File: config.mk
export PLATFORM = ihp-sg13g2
export DESIGN_NAME = guess_round_ctrl
export DESIGN_NICKNAME = d
export VERILOG_FILES = /design/src/rtl/guess_round_ctrl.sv
export SDC_FILE = /design/constraint.sdc
export NUM_CORES = 1
export LEC_CHECK = 0
export BUFFER_PORTS_ARGS = -buffer_cell sg13g2_buf_2
export CORE_UTILIZATION = 62
export DETAILED_ROUTE_END_ITERATION = 8
export GPL_TIMING_DRIVEN = 0
export PLACE_DENSITY = 0.95
export SYNTH_ARGS = -nofsm -noshare
export SYNTH_HDL_FRONTEND = slang
export SYNTH_SLANG_ARGS = --single-unit
File: constraint.sdc
create_clock -name clock -period 2.5 [get_ports clock]
set_input_delay 0.125 -clock clock [delete_from_list [all_inputs] [get_ports clock]]
set_output_delay 0.125 -clock clock [all_outputs]
set_load 0.005 [all_outputs]
File: src/rtl/guess_round_ctrl.sv
// Round controller for a four-digit ?A?B guessing game: digit entry, comparator handshake, result display.
// Optional GUESS_TIMEOUT_EN forces LOSE after ENTRY_TIMEOUT idle cycles in ENTRY.
module guess_round_ctrl #(
   parameter int unsigned MAX_TRIES     = 8,
   parameter int unsigned RESULT_HOLD   = 50000000,
   parameter int unsigned ENTRY_TIMEOUT = 500000000
) (
   input  logic       clock,
   input  logic       reset,
   input  logic       start,
   input  logic       check,
   input  logic       digit_valid,
   input  logic [3:0] digit_in,
   input  logic       cmp_done,
   input  logic [3:0] a_count,
   input  logic [3:0] b_count,
   output logic       cmp_req,
   output logic [3:0] guess0,
   output logic [3:0] guess1,
   output logic [3:0] guess2,
   output logic [3:0] guess3,
   output logic       show_result,
   output logic       in_error,
   output logic       win,
   output logic       lose,
   output logic [3:0] tries
);

   typedef enum logic [2:0] {IDLE, ENTRY, COMPARE, RESULT, WIN, LOSE} state_t;

   localparam int unsigned HOLD_W = $clog2(RESULT_HOLD + 1);

   state_t             state_q, state_d;
   logic               start_prev_q, check_prev_q;
   logic [2:0]         count_q, count_d;
   logic [3:0]         guess_q [4];
   logic [3:0]         guess_d [4];
   logic [3:0]         tries_q, tries_d, tries_inc;
   logic               in_error_q, in_error_d;
   logic [HOLD_W-1:0]  hold_cnt_q, hold_cnt_d;
   logic [7:0]         result_q, result_d;
   logic               start_ev, check_ev, dup;

   assign start_ev  = start & ~start_prev_q;
   assign check_ev  = check & ~check_prev_q;
   assign tries_inc = (tries_q == 4'hF) ? 4'hF : tries_q + 4'd1;

`ifdef GUESS_TIMEOUT_EN
   localparam int unsigned IDLE_W = $clog2(ENTRY_TIMEOUT + 1);
   logic [IDLE_W-1:0] idle_cnt_q, idle_cnt_d;
   logic              timeout_hit;

   assign timeout_hit = (idle_cnt_q == IDLE_W'(ENTRY_TIMEOUT - 1));

   // A restart from ENTRY stays in ENTRY, so the start event must clear the count too
   always_comb begin
      idle_cnt_d = idle_cnt_q + 1'b1;
      if (state_q != ENTRY || start_ev || check_ev) idle_cnt_d = '0;
   end

   always_ff @(posedge clock) begin
      if (reset) idle_cnt_q <= '0;
      else       idle_cnt_q <= idle_cnt_d;
   end
`else
   logic timeout_hit;
   logic unused_timeout_cfg;

   assign timeout_hit        = 1'b0;
   assign unused_timeout_cfg = (ENTRY_TIMEOUT == 0);
`endif

   // Comparator result kept for observation; the decision uses the live a_count
   logic unused_result;
   assign unused_result = ^result_q;

   always_comb begin
      dup = 1'b0;
      for (int unsigned i = 0; i < 3; i++) begin
         if ((count_q > 3'(i)) && (guess_q[i] == digit_in)) dup = 1'b1;
      end
   end

   always_comb begin
      state_d    = state_q;
      count_d    = count_q;
      guess_d    = guess_q;
      tries_d    = tries_q;
      in_error_d = 1'b0;
      hold_cnt_d = hold_cnt_q;
      result_d   = result_q;

      if (start_ev) begin
         state_d = ENTRY;
         count_d = '0;
         guess_d = '{default: '0};
         tries_d = '0;
      end else begin
         case (state_q)
            ENTRY: begin
               if (check_ev) begin
                  if (digit_valid && !dup) begin
                     guess_d[3] = guess_q[2];
                     guess_d[2] = guess_q[1];
                     guess_d[1] = guess_q[0];
                     guess_d[0] = digit_in;
                     count_d    = count_q + 3'd1;
                     if (count_q == 3'd3) state_d = COMPARE;
                  end else begin
                     in_error_d = 1'b1;
                  end
               end else if (timeout_hit) begin
                  state_d = LOSE;
               end
            end
            COMPARE: begin
               if (cmp_done) begin
                  result_d   = {a_count, b_count};
                  tries_d    = tries_inc;
                  hold_cnt_d = '0;
                  if (a_count == 4'd4)                  state_d = WIN;
                  else if (tries_inc == 4'(MAX_TRIES))  state_d = LOSE;
                  else                                  state_d = RESULT;
               end
            end
            RESULT: begin
               if (hold_cnt_q == HOLD_W'(RESULT_HOLD - 1)) begin
                  state_d = ENTRY;
                  count_d = '0;
               end else begin
                  hold_cnt_d = hold_cnt_q + 1'b1;
               end
            end
            default: ;
         endcase
      end
   end

   always_ff @(posedge clock) begin
      if (reset) begin
         state_q      <= IDLE;
         start_prev_q <= start;
         check_prev_q <= check;
         count_q      <= '0;
         guess_q      <= '{default: '0};
         tries_q      <= '0;
         in_error_q   <= 1'b0;
         hold_cnt_q   <= '0;
         result_q     <= '0;
      end else begin
         state_q      <= state_d;
         start_prev_q <= start;
         check_prev_q <= check;
         count_q      <= count_d;
         guess_q      <= guess_d;
         tries_q      <= tries_d;
         in_error_q   <= in_error_d;
         hold_cnt_q   <= hold_cnt_d;
         result_q     <= result_d;
      end
   end

   assign cmp_req     = (state_q == COMPARE);
   assign show_result = (state_q == RESULT) || (state_q == WIN) || (state_q == LOSE);
   assign win         = (state_q == WIN);
   assign lose        = (state_q == LOSE);
   assign in_error    = in_error_q;
   assign tries       = tries_q;
   assign guess0      = guess_q[0];
   assign guess1      = guess_q[1];
   assign guess2      = guess_q[2];
   assign guess3      = guess_q[3];

endmodule

## Word-level counts from Yosys, hierarchy flattened

Index checks and enable logic that the tools add are counted.

- Divide/modulo/power cells: 0
- Add/subtract/negate cells: 3
- $lt $le $gt $ge: 3
- Multiplexer cells: 21
- Bitwise logic cells: 7
- Eq/ne operators: 24
- Multipliers: 0
- Shifts and indexed selects: 0
- Reduce and logical (&&, ||, !) cells: 19

Operators with widths:

| kind | count |
|---|---|
| 26-bit two-way mux | 2 |
| 26-bit case mux with 2 select lines | 1 |
| 3-bit two-way mux | 10 |
| 26-bit by 1-bit adder with 26-bit output (second input constant) | 1 |
| 26-bit == test (second input constant) | 1 |
| 4-bit == test | 3 |
| 2-bit != test (second input constant) | 6 |
| 3-bit != test (second input constant) | 4 |
| 6-bit AND reduction | 2 |
| 3-bit by 2-bit == test with 1-bit output (second input constant) | 3 |
| 3-bit case mux with 3 select lines | 1 |
| 4-bit == test (second input constant) | 2 |
| 4-bit AND reduction | 2 |
| 3-bit == test (second input constant) | 2 |
| 3-bit by 1-bit greater-than comparator with 1-bit output (second input constant) | 2 |
| 3-bit case mux with 2 select lines | 1 |
| 1-bit two-way mux | 5 |
| 1-bit NOT | 5 |
| 4-bit by 1-bit adder with 4-bit output (second input constant) | 1 |
| 4-bit by 3-bit == test with 1-bit output (second input constant) | 1 |
| 1-bit logical AND | 4 |
| 4-bit two-way mux | 1 |
| 2-bit nonzero test | 2 |
| 4-bit nonzero test | 1 |
| other kinds (12) | 14 |

- Register bits: 55
- Output and inout port bits: 25
- Input port bits: 18
- Memories: 0
- Bits in latches: 0
- Memory bits (writable): 0
- ROM bits: 0

## Logic depth before layout (Yosys ltp)

Gate-level depths: netlist of run 1.

- Word-level depth: 11
- Gate-level depth with buffers: 8
- Mapped depth without buffers: 6

## Worst setup path after synthesis of run 1

No wires, ideal clock.

- Path type: register to register
- Start: register hold_cnt_q[2]
- End: register hold_cnt_q[10]
- Arrival time: 1.270 ns
- Buffers on the path: 2
- Slack: 1.109 ns
- Cell stages (with the launch flop): 9
- Path through: dfrbpq_1 nand4_1 or2_1 buf_4 nor4_2 buf_8 nor4_2 xnor2_1 nor2_2

- Cells in the longest elaborated chain, start to end: 3
- Elaborated cells between the ends (all ways): 6

RTL lines:

| item | RTL line | text |
|---|---|---|
| start: declaration | 40 | `logic [HOLD_W-1:0] hold_cnt_q, hold_cnt_d;` |
| start signal: assignment | 158 | `hold_cnt_q <= hold_cnt_d;` |
| 26-bit by 1-bit adder with 26-bit output / 26-bit == test (equally long branches) | 131, 127 |  |
| 26-bit two-way mux / 2-bit != test (equally long branches) | -- |  |
| 26-bit case mux with 2 select lines / 4-bit AND reduction (equally long branches) | -- |  |

Several ways; a longest one is shown, not always the timed one. The select of a mux whose other input is x is not followed.
A chain may end at the register's enable or synchronous reset.

## Final worst setup path of run 1

- Start: register state_q[1]
- End: register hold_cnt_q[10]

- Cells in the longest elaborated chain, start to end: 3
- Elaborated cells between the ends (all ways): 7

RTL lines:

| item | RTL line | text |
|---|---|---|
| start: declaration | 33 | `state_t state_q, state_d;` |
| start signal: assignment | 151 | `state_q <= state_d;` |
| 3-bit by 2-bit == test with 1-bit output | 99 | `case (state_q)` |
| 2-bit != test (no source line) / 2-bit nonzero test (equally long branches) | -- |  |
| 4-bit AND reduction (no source line) | -- |  |

Several ways; a longest one is shown, not always the timed one.

==> impl_metrics.toml, run 1 <==
[power]
p_per_area_mw_per_mm2 = 236.3
vdd_drop_max_mv = 1.918
internal-power_mw = 1.342
p_leak_nw = 164.7
switchingPower_mw = 0.2171
switching_share_pct = 13.92
p_comb_share_pct = 3.6
p_clk_share_pct = 20.2
seqPwrFrac_pct = 76.2

[drt]
metal4_length_um = 671
drt_iter0_markers = 200
vias = 2571
wl_um = 9797
wire_per_inst_um = 22.32
top_layer_used = "Metal4"
postRouteAntennaNets = 0
metal2Wirelength_um = 5471
first_pass_iters = 4
drc = 0
wl_metal3_um = 3654
vias_per_cell = 5.856

[sta]
drv_fanout = 0
skew_ps = 7.784
post-route-period-util_pct = 79.18
maxSlewViolCount = 0
rsz0062_at_grt = "no"
hold_slack_ps = 42.63
tightest_slew_ps = 445.4
fmax_mhz = 505.2
slew_headroom_pct = 82.24
timing_hold_violations_final = 0
setup_viol = 0
layout_min_cycle_time_ps = 1979
tns_ps = 0

[worst_hold_path]
min_from = "reset"
min_path_cells = 2
min_path_type = "in -> reg"
holdPathEnd = "hold_cnt_q[0]$_SDFFE_PP0P_"

[clock_network]
post_cts_resized = 0
clock_sinks = 55
clk_latency_ps = 240
cts_tree = "done"
postCtsHoldBufs = 2
clk_pin_slew_ps = 50
cts_max_level = 3
cts_root_buffer = "buf_4"
cts_inserted_buffers = 9
clock_path_buffers = 2
post-cts-setup-buffer-count = 0

[die]
core_area_mm2 = 0.008578
top_level_ports = 43
initial_utilization_pct = 65.44
die_height_um = 130.2
tap-cell-count = 0
fp-row-count = 24
die_x_um = 130.2
design.die.area_mm2 = 0.01694

[synth]
syn_area_mm2 = 0.005614
ys_seq_elements = 55
yosys_warnings = 1
yosys.cell_types.count = 32
syn_inst = 324
syn_avg_cell_area_um2 = 17.33
ys_seq_area_share_pct = 48.00

[layout]
final_nets = 458
drive_above_1_share_pct = 15.26
final_util_pct = 76.92
syn2layout_area_growth_pct = 17.55
diodes = 0
mostFrequentLayoutCells = "55 x dfrbpq_1, 55 x tiehi, 40 x buf_2"

[setup_path]
cp.required_ps = 2620
reg2regPathDepth = 8
r2r_end = "hold_cnt_q[10]$_SDFFE_PP0P_"
cpPeakStageDelay_ps = 440
crit_slowest_cell = "nor4_2"
crit_top_cell = "nor4_2"
crit_path_end_kind = "flip-flop"
cp-start-kind = "flip-flop"
crit_chain = "nor2b_1, nand2_1, nor4_2, buf_8, buf_1, nor4_2, xnor2_1, nor2_2"
cp.arrival_ps = 2100
cp_max_fo = 8
r2r_start = "state_q[1]$_SDFFE_PP0P_"
crit_type = "reg -> reg"
r2r_setup_slack_ps = 520

[placed_design]
hpwl_um = 7639
portBuffers = 38
gp_congestion = 0.4990

[grt]
grt-ovfl-total = 0
antenna_found_initial = 0
grt.total_usage_pct = 8.259
grt_max_degree = 9
grt_first_pass_wirelength_um = 16160
grt_pass1_vias = 2600

[job]
cap_violations = 0

[run_status]
status = "completed"
routing by layer:
metal / GRT usage, % / up-vias
Metal5: 0 / -
Metal4: 0.5231 / 0
Metal3: 10.98 / 113
Metal2: 23.24 / 1118
Metal1: - / 1340
sequential cells by signal, summed over array words and instances (netlist names):
name	cells
guess1	4
start_prev_q	1
guess2	4
guess3	4
state_q	3
count_q	3
hold_cnt_q	26
check_prev_q	1
tries	4
in_error	1
guess0	4
power by group through the flow:
stage	registers, mW	clock network, mW	logic (mW)
finish	1.19	0.315	0.0559
CTS	1.19	0.325	0.0539
global placement	1.21	0	0.0480
floorplan	1.21	0	0.0320
global route	1.19	0.353	0.0632
detailed placement	1.21	0	0.0517
how the worst max path moves through the flow:
stage,start,endpoint,slack [ps],cells after the start
2_1_floorplan,hold_cnt_q[2]$_SDFFE_PP0P_,hold_cnt_q[10]$_SDFFE_PP0P_,1110,8
3_3_place_gp,hold_cnt_q[2]$_SDFFE_PP0P_,hold_cnt_q[10]$_SDFFE_PP0P_,910,8
3_5_place_dp,state_q[1]$_SDFFE_PP0P_,hold_cnt_q[10]$_SDFFE_PP0P_,590,8
4_1_cts,state_q[1]$_SDFFE_PP0P_,hold_cnt_q[10]$_SDFFE_PP0P_,550,8
5_1_grt,state_q[1]$_SDFFE_PP0P_,hold_cnt_q[10]$_SDFFE_PP0P_,360,8
6_report,state_q[1]$_SDFFE_PP0P_,hold_cnt_q[10]$_SDFFE_PP0P_,520,8
cell type report:
cell class,instances,area [um^2]
clock inverters,1,5.443
clock buffers,9,130.6
plain buffers,13,161.5
tie cells,55,399.2
fillers,320,1980
multi-input cells,239,2664
flip-flops and latches,55,2694
inverters,16,87.09
repair buffers,51,457.2
stage by stage:
step / area [um^2] / cells / total power [mW] / setup slack, ps
6_report: 6599 / 439 / 1.559 / 520.6
5_1_grt: 6599 / 439 / 1.602 / 361.5
4_1_cts: 6599 / 439 / 1.566 / 551.4
3_5_place_dp: 6430 / 427 / 1.257 / 590.8
3_3_place_gp: 6350 / 416 / 1.254 / 911.1
2_1_floorplan: 6006 / 378 / 1.238 / 1109
kinds of logic (layout without fill, tap and decap cells):
group           count (synthesis)  count (layout)  share of synthesized area [%]
other cells                     1              55                         0.1293
flops                          55              55                          48.00
mux                            17              17                          5.495
simple gates                  158             158                          27.93
xor+xnor                       33              33                          8.533
buf+inv                        29              90                          4.428
compound gates                 31              31                          5.494
synth_stat cells:
cell	number	share of area (%)
and3_1	2	0.45
nand3b_1	2	0.45
nor2b_1	6	0.97
xnor2_1	21	5.4
nand2_1	17	2.2
nand4_1	9	1.7
buf_4	2	0.52
nor3_2	3	0.87
o21ai_1	11	1.8
nand2b_1	3	0.48
xor2_1	12	3.1
or2_1	5	0.81
a22oi_1	1	0.19
buf_1	6	0.78
inv_1	16	1.6
buf_2	2	0.32
tiehi	1	0.13
dfrbpq_1	55	48
nor2_1	32	4.1
nor4_1	9	1.7
nor2_2	1	0.19
nor4_2	9	3.5
buf_8	3	1.3
a21o_1	4	0.90
a221oi_1	2	0.52
nand3_1	13	2.1
or3_1	3	0.68
and4_1	5	1.3
and2_1	22	3.6
mux2_1	17	5.5
a21oi_1	13	2.1
nor3_1	17	2.7
critical path, delay by kind of cell (launching register included):
| family | cells | cell delay, ps |
|---|---|---|
| simple gates | 5 | 1090 |
| xor+xnor | 1 | 120 |
| flops | 1 | 230 |
| buf+inv | 2 | 420 |
Note: power is estimated with default switching activity, not from simulation.
==> inputs of run 2 (changes only) <==
Settings changed: CORE_UTILIZATION 62 to 58, PLACE_DENSITY 0.95 to 0.91.
Clock period 2.5 ns to 1.9 ns, I/O delays scaled along.
==> impl_metrics.toml, run 2 (synthesized netlist as in run 1, its figures left out) <==
[clock_network]
cts_root_buffer = "buf_4"
clock_path_buffers = 2
cts_max_level = 3
clk_latency_ps = 230
cts_tree = "done"
cts_inserted_buffers = 9
clock_sinks = 55
clk_pin_slew_ps = 50

[die]
top_level_ports = 43
initial_utilization_pct = 60.67
fp-row-count = 25
design.die.area_mm2 = 0.01779
die_height_um = 133.4
core_area_mm2 = 0.009253
die_x_um = 133.4
tap-cell-count = 0

[setup_path]
cp_max_fo = 8
cp_num_buf_inv = 4
crit_path_end_kind = "flip-flop"
cp.required_ps = 1990
cp-start-kind = "flip-flop"
critical_path.top_delay_family = "simple AND/OR/NAND/NOR gates"
crit_top_cell = "buf_1"
crit_chain = "buf_2, buf_1, nor2b_1, nand4_1, a21oi_1, nand2_1, buf_1, buf_1, or2_1, a221oi_1"
cp.arrival_ps = 1850
cpPeakStageDelay_ps = 180
crit_type = "reg -> reg"
crit_slowest_cell = "dfrbpq_1"

[sta]
skew_ps = 4.254
timing_hold_violations_final = 0
slew_headroom_pct = 83.56
setup_viol = 0
tightest_slew_ps = 412.2
maxSlewViolCount = 0
fmax_mhz = 566.2
rsz0062_at_grt = "no"
drv_fanout = 0
layout_min_cycle_time_ps = 1766
post-route-period-util_pct = 92.95

[layout]
max_flop_register = "hold_cnt_q"
register_area_mm2 = 0.002694
mostFrequentLayoutCells = "55 x dfrbpq_1, 55 x tiehi, 41 x buf_2"
multi_input_area_mm2 = 0.002664
syn2layout_area_growth_pct = 17.84
final_nets = 460
diodes = 0
final_area_mm2 = 0.006615
drive_above_1_share_pct = 15.42
largest_reg_flops = 26
instances_no_fill = 441
nFillCells = 415

[drt]
drt_iter0_markers = 206
drc = 0
wl_um = 9902
postRouteAntennaNets = 0
wire_per_inst_um = 22.45
first_pass_iters = 4
vias_per_cell = 5.834
vias = 2573

[run_status]
status = "completed"

[placed_design]
portBuffers = 38
gp_congestion = 0.4355
hpwl_um = 7787
dp.cells = 427
dpl_cell_area_mm2 = 0.006430

[power]
p_per_area_mw_per_mm2 = 310.4
internal-power_mw = 1.765
switchingPower_mw = 0.2875
p_clk_share_pct = 20.3
seqPwrFrac_pct = 76.2
p_leak_nw = 198.3
p_comb_share_pct = 3.6
vdd_drop_max_mv = 3.486
switching_share_pct = 14.00
fin_total_pwr_mw = 2.053

[grt]
grt-ovfl-total = 0
grt_pass1_vias = 2531
grt.total_usage_pct = 7.847
grt_first_pass_wirelength_um = 15900
antenna_found_initial = 0
grt_max_degree = 9

[job]
cap_violations = 0

[worst_hold_path]
min_path_type = "in -> reg"
## run 2: power by group through the flow
stage               sequential (mW)  clock (mW)  combinational (mW)
global route                   1.56       0.472              0.0827
global placement               1.59           0              0.0632
CTS                            1.56       0.429              0.0705
finish                         1.56       0.416              0.0734
detailed placement             1.59           0              0.0676
floorplan                      1.59           0              0.0422
## run 2: per-layer routing
layer | routed length [um] | global-route usage, %
Metal5 | 0 | 0
Metal3 | 3664 | 10.24
Metal4 | 490 | 0.2119
Metal2 | 5747 | 22.51
## run 2: metrics by stage
| stage | hold WS, ps | worst slack, ps | util, % | TNS, ps |
|---|---|---|---|---|
| after floorplan | 127.2 | 509.3 | - | 0 |
| after global placement | 200.3 | 307.6 | 68.63 | 0 |
| after detailed placement | 199.2 | -56.45 | 69.49 | -383.2 |
| after CTS | 17.56 | 133.4 | 71.49 | 0 |
| after global routing | 24.43 | 20.53 | 71.49 | 0 |
| final | 29.28 | 133.9 | 71.49 | 0 |
## run 2: final timing paths
path	start	to	slack (ps)	depth (start not counted)
min	reset	hold_cnt_q[19]$_SDFFE_PP0P_	30	2
max	state_q[0]$_SDFFE_PP0P_	count_q[2]$_SDFFE_PP0P_	130	10
min reg2reg	hold_cnt_q[3]$_SDFFE_PP0P_	hold_cnt_q[3]$_SDFFE_PP0P_	330	2
max reg2reg	state_q[0]$_SDFFE_PP0P_	count_q[2]$_SDFFE_PP0P_	130	10
## run 2: final cells by class
class	count	share of cell area, %
Timing Repair Buffer	53	7.159
Clock buffer	9	1.975
Buffer	13	2.441
Inverter	16	1.317
Sequential cell	55	40.73
Tie cell	55	6.034
Multi-Input combinational cell	239	40.26
Clock inverter	1	0.08228
## run 2: worst register-to-register path: stages (launching register included)
cell and delay (ps):
dfrbpq_1 180, buf_2 70, buf_1 140, nor2b_1 160
nand4_1 150, a21oi_1 130, nand2_1 160, buf_1 160
buf_1 170, or2_1 140, a221oi_1 160
## run 2: timing repair
action	in CTS	in global routing
setup endpoints to repair	12	0
hold buffers	2	0
resized for setup	0	0
hold endpoints to repair	2	0
setup buffers	2	0
